[config.mk]
export PLATFORM = asap7
export DESIGN_NAME = led_status_driver
export DESIGN_NICKNAME = d
export VERILOG_FILES = /design/src/rtl/led_status_pkg.sv /design/src/rtl/led_status_driver_stretcher.sv /design/src/rtl/led_status_driver.sv
export SDC_FILE = /design/constraint.sdc
export NUM_CORES = 1
export LEC_CHECK = 0
export BUFFER_PORTS_ARGS = -buffer_cell BUFx2_ASAP7_75t_R
export CAP_MARGIN = 20
export CORE_ASPECT_RATIO = 1.4
export CORE_UTILIZATION = 45
export CORNER = TC
export CTS_CLUSTER_DIAMETER = 30
export DETAILED_ROUTE_END_ITERATION = 16
export GPL_ROUTABILITY_DRIVEN = 0
export PLACE_DENSITY = 0.62
export SYNTH_ARGS = -nofsm -noshare
export SYNTH_HDL_FRONTEND = slang
export SYNTH_SLANG_ARGS = --single-unit
[constraint.sdc]
# times in ps, capacitances in fF
create_clock -name clk -period 750 [get_ports clk]
set_input_delay 37.5 -clock clk [delete_from_list [all_inputs] [get_ports clk]]
set_output_delay 37.5 -clock clk [all_outputs]
set_load 0.5 [all_outputs]
[src/rtl/led_status_pkg.sv]
// Shared encodings for the board LED output stage.
package led_status_pkg;

  typedef enum logic [1:0] {
    MODE_HEARTBEAT = 2'd0,
    MODE_STATUS    = 2'd1,
    MODE_BLANK     = 2'd2,
    MODE_LAMP      = 2'd3
  } mode_e;

  typedef enum logic {
    ST_LAMP_TEST = 1'b0,
    ST_RUN       = 1'b1
  } state_e;

  localparam logic [7:0] LED_ALL_OFF = 8'hFF;
  localparam logic [7:0] LED_ALL_ON  = 8'h00;

endpackage

[src/rtl/led_status_driver_stretcher.sv]
// Holds 'active' high for STRETCH_CYCLES cycles after the last trig pulse.
// A trig while already active reloads the full count.
module pulse_stretcher #(
  parameter int STRETCH_CYCLES = 1048576
) (
  input  logic clk,
  input  logic rst,
  input  logic trig,
  output logic active
);

  localparam int CW = $clog2(STRETCH_CYCLES + 1);

  logic [CW-1:0] cnt;

  always_ff @(posedge clk or posedge rst) begin
    if (rst) begin
      cnt <= '0;
    end else if (trig) begin
      cnt <= CW'(STRETCH_CYCLES);
    end else if (cnt != '0) begin
      cnt <= cnt - CW'(1);
    end
  end

  assign active = (cnt != '0);

endmodule

[src/rtl/led_status_driver.sv]
// Active-low LED bank driver: post-reset lamp test, then heartbeat/status/blank
// selected by mode_sel. Output is registered so the pins never glitch.
module led_status_driver
  import led_status_pkg::*;
#(
  parameter int STRETCH_CYCLES = 1048576,
  parameter int BLINK_W        = 24,
  parameter int LAMP_CYCLES    = 16777216
) (
  input  logic       clk,
  input  logic       rst,
  input  logic [7:0] hb_led,
  input  logic [3:0] evt,
  input  logic [3:0] err,
  input  logic       err_clr,
  input  logic [1:0] mode_sel,
  output logic [7:0] led
);

  localparam int LAMP_W = $clog2(LAMP_CYCLES + 1);

  state_e             state, state_nxt;
  logic [LAMP_W-1:0]  lamp_cnt;
  logic [BLINK_W-1:0] blink_cnt;
  logic [3:0]         err_latch;
  logic [3:0]         stretched;
  logic [7:0]         led_nxt;
  logic               blink;
  logic               lamp_done;

  assign blink     = blink_cnt[BLINK_W-1];
  assign lamp_done = (lamp_cnt == LAMP_W'(LAMP_CYCLES - 1));

  for (genvar i = 0; i < 4; i++) begin : g_stretch
    pulse_stretcher #(
      .STRETCH_CYCLES(STRETCH_CYCLES)
    ) u_stretch (
      .clk   (clk),
      .rst   (rst),
      .trig  (evt[i]),
      .active(stretched[i])
    );
  end

  always_ff @(posedge clk or posedge rst) begin
    if (rst) begin
      state     <= ST_LAMP_TEST;
      lamp_cnt  <= '0;
      blink_cnt <= '0;
      err_latch <= '0;
      led       <= LED_ALL_OFF;
    end else begin
      state     <= state_nxt;
      blink_cnt <= blink_cnt + BLINK_W'(1);
      // A new error on the clearing edge survives the clear.
      err_latch <= (err_clr ? 4'h0 : err_latch) | err;
      led       <= led_nxt;
      if (state == ST_LAMP_TEST) begin
        lamp_cnt <= lamp_cnt + LAMP_W'(1);
      end
    end
  end

  always_comb begin
    state_nxt = state;
    led_nxt   = LED_ALL_OFF;
    case (state)
      ST_LAMP_TEST: begin
        led_nxt = LED_ALL_ON;
        if (lamp_done) begin
          state_nxt = ST_RUN;
        end
      end
      ST_RUN: begin
        case (mode_sel)
          MODE_HEARTBEAT: led_nxt = hb_led;
          MODE_STATUS:    led_nxt = {~(err_latch & {4{blink}}), ~stretched};
          MODE_BLANK:     led_nxt = LED_ALL_OFF;
          MODE_LAMP:      led_nxt = LED_ALL_ON;
          default:        led_nxt = LED_ALL_OFF;
        endcase
      end
      default: state_nxt = ST_LAMP_TEST;
    endcase
  end

endmodule

==> results by group, run 1 <==
Status
  • Result of the run: finished with violations
  • Violations in the final reports: negative hold slack

Clock tree
  • CTS resizes: 0
  • Clock tree from TritonCTS: built
  • Cts bufs inserted: 17
  • Clock slew at reported path FFs: 15 ps
  • Bufs on Longest Clock Path: 2
  • Total number of H-tree levels: 4
  • Cell at the root of the clock tree: BUFx4
  • Clock latency at the later pin of the worst-skew pair: 85 ps
  • # clock sinks: 146
  • Postcts setup bufs: 0

Cells and area
  • Count of non-filler cells in the finished layout: 996
  • Fraction of final layout cells with drive strength greater than 1: 0.3275
  • Post-Layout Inst Area: 124.1 um^2
  • Number of nets in the final layout: 874
  • Count of antenna diodes in the layout: 0
  • Highest-count cells in the layout ignoring fill and taps: DFFASRHQNx1 (146), TIEHIx1 (146), AND2x2 (68)
  • Synth-to-layout area growth: 18.15%

Global routing
  • Global-route wire length before repair: 2.766 mm
  • Grt ovf: 0
  • Largest net degree at the start of global routing: 82
  • Via count of the first global-routing pass: 5,986
  • GRT Overall Usage: 0.06929

Logic synthesis
  • Area share of xor/xnor cells in the synthesized design: 0.1068
  • Ys Warns: 1
  • Total standard cell area after synthesis: 105.1 um^2
  • Number of instances in the synthesized netlist: 638
  • Main area contributors after synthesis: DFFASRHQNx1 (53%), XOR2x2 (6.3%), AND2x2 (5.7%)
  • Portion of the post-synthesis area used by sequential elements: 0.5267
  • Synthesized area divided by synthesized cell count: 0.1647 um^2
  • Count of cell types in the netlist: 23
  • Cell taking the most area after synthesis: DFFASRHQNx1
  • Synthesized-area fraction occupied by ao, oa, aoi and oai cells: 0.1143
  • Share of synthesized cell area in full adder, half adder and majority cells: 0
  • Dominant combinational cell family by area after synthesis: simple AND/OR/NAND/NOR gates
  • Post-synthesis share of cell area spent on and, or, nand and nor gates: 0.2246
  • Synthesized flop and latch total: 146
  • Fraction of post-synthesis cell area in the top cell type by area: 0.5267

Drt
  • Remaining number of nets flagged by the antenna check after routing: 0
  • Initial DRC Count: 149
  • Average vias per placed instance: 6.482
  • Per-cell routed wire length: 1.662 um
  • Number of vias in the routed layout: 6,456
  • Total Wirelength: 1.655 mm
  • Initial DRT Pass Iterations: 4
  • DRC violations left: 0

Floorplan
  • Core Box Area: 229.0 um^2
  • Die W: 14.91 um
  • Die area: 299.5 um^2
  • Initial Util: 0.4588
  • I/O Pins: 29
  • Die Ht: 20.08 um
  • Number of standard-cell rows in the floorplan: 66

Placed design
  • Cell area after placement: 116.3 um^2
  • Placed cell count: 928
  • Number of buffers added on ports: 28
  • Detailed placer's ending HPWL: 1.121 mm
  • Worst-case setup slack after placement: 392.0 ps

STA
  • Relative slew slack: 0.2617
  • Minimum clock period after layout: 364.8 ps
  • Final setup vio count: 0
  • Setup repair after global routing missed its margin: no
  • Setup_tns: 0 ps
  • Final worst slack: 385.2 ps
  • Number of max-slew violations in the final report: 0
  • Minimum hold slack: -1.102 ps
  • Achievable Freq: 2741 MHz
  • Count of final hold-check violations: 1
  • Setup Skew: 5.566 ps
  • Slew at the pin closest to its max-slew limit: 236.3 ps
  • Final period util: 0.4864

Setup path
  • WP data required: 814 ps
  • CP max FO: 12
  • Worst reg-to-reg setup slack: 385 ps
  • WS Path Type: reg -> reg
  • WP data arrival: 429 ps
  • Category of the worst setup path capture point: flip-flop
  • Sort of element at the start of the critical path: flip-flop

Power
  • PwrDens: 6193 nW/um^2
  • Static power due to leakage: 85.72 nW
  • Power consumption: 0.7689 mW
  • IR drop worst, VDD: 0.001934 V

Worst hold path
  • Class of the most critical hold timing path: in -> async

Job
  • Count of maximum capacitance violations: 0
[through the flow]
| stage | hold WS (ps) | util |
|---|---|---|
| final | -1.102 | 0.5421 |
| after global routing | 2.983 | 0.5421 |
| after CTS | 2.378 | 0.5421 |
| after detailed placement | 56.85 | 0.5076 |
| after global placement | 56.14 | 0.5076 |
| after floorplan | 34.04 | - |
[critical path: stages (launching register included)]
cell	delay, ps
DFFASRHQNx1	68
INVx1	44
OR4x1	74
OR3x1	70
OR4x1	51
XOR2x2	35
[final cells by class]
| class | count | area [um^2] |
|---|---|---|
| Clock inverter | 6 | 0.5103 |
| Tie cell | 146 | 6.386 |
| Fill cell | 1110 | 104.9 |
| Inverter | 38 | 1.706 |
| Clock buffer | 24 | 4.607 |
| Tap cell | 132 | 3.849 |
| Multi-Input combinational cell | 437 | 46.85 |
| Sequential cell | 146 | 55.35 |
| Timing Repair Buffer | 67 | 4.899 |
[report_power, final]
| part | switching (mW) | internal [mW] |
|---|---|---|
| Sequential | 0.0470 | 0.220 |
| Clock | 0.0885 | 0.129 |
| Combinational | 0.126 | 0.159 |
| Total | 0.261 | 0.508 |
[sequential cells by signal, summed over array words and instances (netlist names)]
signal	flops
blink_cnt	24
g_stretch.u_stretch.cnt	84
state	1
led	8
err_latch	4
lamp_cnt	25
[layer usage]
| metal | up-vias | GRT usage | share of wire | wire, um |
|---|---|---|---|---|
| M4 | 22 | 0.02089 | 0.063 | 105 |
| M5 | 0 | 0.01936 | 0.019 | 31 |
| M6 | 0 | 0 | 0 | 0 |
| M3 | 235 | 0.1425 | 0.52 | 860 |
| M7 | - | 0 | 0 | 0 |
| M2 | 3712 | 0.1567 | 0.40 | 658 |
| M1 | 2487 | - | - | - |
[timing repair]
action,in CTS,in global routing
hold endpoints to repair,53,0
hold buffers,38,0
endpoints found under the setup margin,0,0
[kinds of logic after synthesis]
group,count (synthesis)
other,1
flip-flops,146
AO/OA/AOI/OAI,113
XOR/XNOR,70
AND/OR/NAND/NOR,254
buffers and inverters,54
[synthesized netlist by cell type]
library cell  number
XNOR2x2           29
DFFASRHQNx1      146
OR4x1             18
AND4x1            33
AOI21x1           23
AND5x1            14
OA21x2            40
AND2x2            68
TIEHIx1            1
BUFx2             15
XOR2x2            41
NAND3x1            2
OA211x2            3
AND3x1            35
INVx1             38
OR2x2              4
AO21x1            20
NAND2x1           27
OR5x1              3
NOR2x1            21
OAI21x1           27
OR3x1             29
BUFx3              1
[worst paths after layout]
kind                                                      from                             end  cells after the start
worst max-delay path                                     state                    lamp_cnt[18]                      5
worst min-delay path                                       rst  g_stretch[1].u_stretch.cnt[17]                      3
worst max register to register                           state                    lamp_cnt[18]                      5
worst min register to register  g_stretch[0].u_stretch.cnt[20]  g_stretch[0].u_stretch.cnt[20]                      1
max in group asynchronous                                  rst                   blink_cnt[16]                      4
min in group clk                                        evt[1]   g_stretch[1].u_stretch.cnt[3]                      4
(Power assumes the default switching activity.)
==> run 2: changes to the inputs <==
Settings changed: PLACE_DENSITY 0.62 to 0.65.
Clock period 750 ps to 300 ps, I/O delays scaled along.
==> run 2 against run 1 <==
The flow finishes with violations (negative setup slack). Clock power is 130% higher. Final area up 5.7%. First-iteration DRC count grew 13%. Total power grew to 2.5 times the previous value. Hold slack gained 5.6 ps. Critical path depth unchanged. Clock skew up 0.055 ps. Clock-buffer cell count decreased by 4. Sequential power rose by 140%. Wire length grew 9.1%.
==> results by group, run 2 (synthesis results as in run 1) <==
Status
  • Result of the run: finished with violations
  • Violations in the final reports: negative setup slack

Worst hold path
  • Class of the most critical hold timing path: in -> reg

Placed design
  • Number of buffers added on ports: 28
  • Placed cell count: 985
  • Worst-case setup slack after placement: -10.26 ps
  • Cell area after placement: 121.4 um^2
  • Detailed placer's ending HPWL: 1.258 mm

Cells and area
  • Max reg flops: 84
  • Fraction of final layout cells with drive strength greater than 1: 0.3916
  • Highest-count cells in the layout ignoring fill and taps: DFFASRHQNx1 (146), TIEHIx1 (146), BUFx2 (95)
  • Number of nets in the final layout: 963
  • Registers with the most flip-flops: g_stretch.u_stretch.cnt (84), lamp_cnt (25), blink_cnt (24)
  • Utilization after layout: 0.5732
  • Sequential cell area: 55.35 um^2
  • Synth-to-layout area growth: 24.93%
  • Footprint of the multi-input gates: 46.95 um^2
  • Count of antenna diodes in the layout: 0
  • Number of filler cells placed in the layout: 1,154
  • Count of non-filler cells in the finished layout: 1,087
  • Register ranked first by flip-flop count: g_stretch.u_stretch.cnt
  • Post-Layout Inst Area: 131.3 um^2

Floorplan
  • Initial Util: 0.4588
  • Die Ht: 20.08 um
  • Core Box Area: 229.0 um^2
  • Die area: 299.5 um^2
  • I/O Pins: 29
  • Number of standard-cell rows in the floorplan: 66
  • Die W: 14.91 um

Setup path
  • Slowest cell on crit path: DFFASRHQNx1
  • Most frequent CP cell: OR4x1
  • CP max FO: 6
  • Worst path cell trace: OR5x1, OR4x1, OR4x1, OR4x1, XOR2x2
  • Sort of element at the start of the critical path: flip-flop
  • Category of the worst setup path capture point: flip-flop
  • WP data arrival: 374 ps
  • WP data required: 364 ps
  • Critical Path Max Stage Delay: 60 ps
  • WS Path Type: reg -> reg

Power
  • IR drop worst, VDD: 0.005157 V
  • Internal power summed over all cells: 1.250 mW
  • Power consumption: 1.931 mW
  • Sequential power share: 0.338
  • Clock power frac: 0.261
  • Switching Share: 0.3522
  • Net Sw Power: 0.6800 mW
  • Gate power share: 0.401
  • PwrDens: 14,710 nW/um^2
  • Static power due to leakage: 98.63 nW

Drt
  • Average vias per placed instance: 6.379
  • Remaining number of nets flagged by the antenna check after routing: 0
  • Number of vias in the routed layout: 6,934
  • Initial DRT Pass Iterations: 4
  • Per-cell routed wire length: 1.661 um
  • Total Wirelength: 1.805 mm
  • Initial DRC Count: 169
  • DRC violations left: 0

Clock tree
  • Clock slew at reported path FFs: 16 ps
  • # clock sinks: 146
  • Clock latency at the later pin of the worst-skew pair: 85 ps
  • Bufs on Longest Clock Path: 2
  • Total number of H-tree levels: 4
  • Cts bufs inserted: 17
  • Clock tree from TritonCTS: built
  • Cell at the root of the clock tree: BUFx4

STA
  • Final setup vio count: 3
  • Setup_tns: -20.12 ps
  • Minimum hold slack: 4.506 ps
  • Number of max-slew violations in the final report: 0
  • Count of final hold-check violations: 0
  • Final worst slack: -9.161 ps
  • Relative slew slack: 0.5057
  • Setup Skew: 5.621 ps
  • Minimum clock period after layout: 309.2 ps
  • Final period util: 1.031
  • Setup repair after global routing missed its margin: yes
  • Slew at the pin closest to its max-slew limit: 158.2 ps
  • Achievable Freq: 3235 MHz

Global routing
  • Global-route wire length before repair: 3.061 mm
  • Largest net degree at the start of global routing: 61
  • Grt ovf: 0
  • GRT Overall Usage: 0.07662
  • Via count of the first global-routing pass: 6,775

Job
  • Count of maximum capacitance violations: 0
==> run 2: layout make-up <==
class                   count  area share
multi-input cells         438      0.3576
tie cells                 146     0.04865
well taps                 132     0.02932
flip-flops and latches    146      0.4216
clock inverters            12    0.007663
inverters                  38     0.01299
repair buffers            155     0.09385
clock buffers              20     0.02832
==> run 2: path summary, 6_finish.rpt <==
| path | to | startpoint | cells past startpoint | slack [ps] |
|---|---|---|---|---|
| worst max-delay path | blink_cnt[23] | blink_cnt[3] | 5 | -9 |
| worst min-delay path | led[1] | mode_sel[1] | 4 | 5 |
| worst max register to register | blink_cnt[23] | blink_cnt[3] | 5 | -9 |
| worst min register to register | g_stretch[0].u_stretch.cnt[20] | g_stretch[0].u_stretch.cnt[20] | 1 | 61 |
| max in group asynchronous | lamp_cnt[17] | rst | 7 | 181 |
| min in group asynchronous | led[5] | rst | 6 | 11 |
==> run 2: power groups by stage <==
stage                     clock network [mW]  registers (mW)  logic [mW]
after global placement                     0           0.658       0.741
after global routing                   0.531           0.660       0.806
after floorplan                            0           0.660       0.652
final                                  0.504           0.652       0.774
after detailed placement                   0           0.661       0.750
after CTS                              0.512           0.652       0.772
==> run 2: per-layer routing <==
metal	wire [um]	global-route usage	up-vias	part of all wire
M1	-	-	2669	-
M2	658	0.1626	3961	0.36
M3	995	0.1695	276	0.55
M4	120	0.01933	28	0.066
M5	30	0.02057	0	0.017
M6	0	0	0	0
M7	0	0	-	0
==> run 2: worst max-delay path, delay by kind of cell, from the launching register on <==
family                    cells  cell delay [ps]
DFF                           1               60
and+or+nand+nor               4              194
xor gates and xnor gates      1               34
==> run 2: repair_timing <==
action                                 in CTS  in global routing
setup endpoints to repair                   5                  7
gates cloned                                0                  1
setup buffers                               2                  2
pin swaps                                   4                  4
hold buffers                               65                  0
resized for setup                           1                  0
endpoints found under the hold margin      74                  0
==> run 3: changes to the inputs <==
Settings changed: CORE_UTILIZATION 45 to 37, PLACE_DENSITY 0.65 to 0.67.
==> run 3 against run 2 <==
The run still ends with negative setup slack unresolved. Hold slack improved by 6.4 ps. Sequential cell count did not move. Largest power group unchanged. Cell count rose by 2.0%.
==> results by group, run 3 (synthesis results as in run 1) <==
Status
  • Result of the run: finished with violations
  • Violations in the final reports: negative setup slack

Drt
  • Per-cell routed wire length: 1.565 um
  • Routed wl M4: 96 um
  • DRC violations left: 0
  • Number of vias in the routed layout: 6,798
  • Initial DRC Count: 162
  • Average vias per placed instance: 6.130
  • Initial DRT Pass Iterations: 4
  • Total Wirelength: 1.736 mm
  • Routed M3 length: 938 um
  • Post-route M2 wirelength: 662 um
  • Remaining number of nets flagged by the antenna check after routing: 0

Setup path
  • Worst reg-to-reg setup slack: -8 ps
  • WS Path Type: reg -> reg
  • WP data arrival: 378 ps
  • Reg2reg end: blink_cnt[23]
  • Depth of the worst register-to-register path: 5
  • Reg-to-Reg Start: blink_cnt[3]
  • Sort of element at the start of the critical path: flip-flop
  • CP max FO: 6
  • WP data required: 370 ps
  • Category of the worst setup path capture point: flip-flop

Cells and area
  • Footprint of the multi-input gates: 47.04 um^2
  • Number of nets in the final layout: 971
  • Fraction of final layout cells with drive strength greater than 1: 0.3988
  • Max reg flops: 84
  • Sequential cell area: 55.35 um^2
  • Highest-count cells in the layout ignoring fill and taps: DFFASRHQNx1 (146), TIEHIx1 (146), BUFx2 (98)
  • Register ranked first by flip-flop count: g_stretch.u_stretch.cnt
  • Registers with the most flip-flops: g_stretch.u_stretch.cnt (84), lamp_cnt (25), blink_cnt (24)
  • Synth-to-layout area growth: 26.78%
  • Number of filler cells placed in the layout: 1,370
  • Count of antenna diodes in the layout: 0
  • Count of non-filler cells in the finished layout: 1,109

STA
  • Achievable Freq: 3244 MHz
  • Relative slew slack: 0.5889
  • Setup Skew: 5.761 ps
  • Minimum clock period after layout: 308.2 ps
  • Final period util: 1.027
  • Final worst slack: -8.235 ps
  • Setup repair after global routing missed its margin: yes
  • Final setup vio count: 3
  • Slew at the pin closest to its max-slew limit: 131.5 ps
  • Count of final hold-check violations: 0
  • Number of max-slew violations in the final report: 0

Placed design
  • Number of buffers added on ports: 28
  • Detailed placer's ending HPWL: 1.169 mm
  • Placed cell count: 1,003

Job
  • Count of maximum capacitance violations: 0

Power
  • PwrDens: 14,800 nW/um^2
  • Power consumption: 1.971 mW
  • IR drop worst, VDD: 0.003739 V
  • Gate power share: 0.400
  • Static power due to leakage: 100.8 nW
  • Sequential power share: 0.327
  • Internal power summed over all cells: 1.294 mW
  • Clock power frac: 0.272
  • Net Sw Power: 0.6768 mW
  • Switching Share: 0.3434

Clock tree
  • Clock tree from TritonCTS: built
  • # clock sinks: 146
  • Bufs on Longest Clock Path: 2
  • Cts bufs inserted: 17
  • Clock latency at the later pin of the worst-skew pair: 86 ps
  • Clock slew at reported path FFs: 16 ps
  • Total number of H-tree levels: 4
  • Cell at the root of the clock tree: BUFx4

Floorplan
  • Die W: 16.24 um
  • Core Box Area: 279.9 um^2
  • I/O Pins: 29
  • Number of standard-cell rows in the floorplan: 73
  • Die Ht: 21.94 um
  • Initial Util: 0.3754
  • Die area: 356.3 um^2

Global routing
  • Via count of the first global-routing pass: 6,510
  • Grt ovf: 0
  • Largest net degree at the start of global routing: 40
  • GRT Overall Usage: 0.06272
  • Global-route wire length before repair: 2.922 mm

Worst hold path
  • Class of the most critical hold timing path: in -> reg
  • Source of the worst hold timing path: evt[2]
  • Hold-critical path endpoint: g_stretch[2].u_stretch.cnt[7]
  • Count of cells along the worst hold path: 6
-- run 3: cell count changes in the layout (fill, tap and decap cells not counted), moves of 2 or more --
cell / change
BUFx2: +3
BUFx3: +3
BUFx6f: +4
BUFx8: +3
INVx3: -7
INVx4: +2
INVx5: +3
INVx6: -2
-- run 3: area by class of cell --
| class | instances | share of cell area |
|---|---|---|
| Sequential cell | 146 | 0.4155 |
| Tap cell | 146 | 0.03196 |
| Tie cell | 146 | 0.04794 |
| Multi-Input combinational cell | 437 | 0.3531 |
| Inverter | 38 | 0.01281 |
| Clock buffer | 23 | 0.03185 |
| Timing Repair Buffer | 164 | 0.09894 |
| Clock inverter | 9 | 0.007990 |
-- run 3: timing repair --
item / CTS / global route
pin swaps: 2 / 5
setup endpoints to repair: 8 / 13
setup buffers: 2 / 4
resized for setup: 1 / 1
hold buffers: 67 / 1
cloned: 0 / 0
endpoints found under the hold margin: 98 / 1
-- run 3: per-stage QoR --
step / instance area (um^2) / worst slack, ps / utilization / hold WS (ps) / TNS [ps]
final: 133.2 / -8.235 / 0.4759 / 10.86 / -16.88
after floorplan: 111.6 / -39.25 / - / 11.54 / -281.2
after global routing: 133.2 / -14.31 / 0.4759 / 5.178 / -45.30
after global placement: 122.2 / -8.219 / 0.4367 / 35.02 / -16.48
after CTS: 132.6 / -7.339 / 0.4738 / 0.3349 / -14.02
after detailed placement: 122.2 / -9.124 / 0.4367 / 35.56 / -19.44
-- run 3: worst max-delay path: stages (launching register included) --
cell,delay (ps)
DFFASRHQNx1,61
OR5x1,53
OR4x1,46
OR4x1,55
OR4x1,44
XOR2x2,34
-- run 3: layer usage --
metal / GRT usage / share of wire / vias up
M6: 0 / 0 / 0
M2: 0.1303 / 0.38 / 3883
M5: 0.02163 / 0.023 / 0
M3: 0.1349 / 0.54 / 202
M4: 0.01856 / 0.055 / 30
M1: - / - / 2683
M7: 0 / 0 / -
-- run 3: worst max path at each step --
stage                     slack, ps            end         start
after floorplan                 -39  blink_cnt[23]  blink_cnt[1]
final                            -8  blink_cnt[23]  blink_cnt[3]
after global placement           -8  blink_cnt[23]  blink_cnt[3]
after global routing            -14  blink_cnt[23]  blink_cnt[1]
after CTS                        -7  blink_cnt[23]  blink_cnt[3]
after detailed placement         -9  blink_cnt[23]  blink_cnt[3]
-- run 3: power by group through the flow --
| stage | combinational (mW) | sequential (mW) | clock, mW |
|---|---|---|---|
| floorplan | 0.652 | 0.660 | 0 |
| global placement | 0.762 | 0.654 | 0 |
| detailed placement | 0.766 | 0.653 | 0 |
| CTS | 0.786 | 0.646 | 0.546 |
| global route | 0.826 | 0.653 | 0.562 |
| finish | 0.789 | 0.645 | 0.537 |
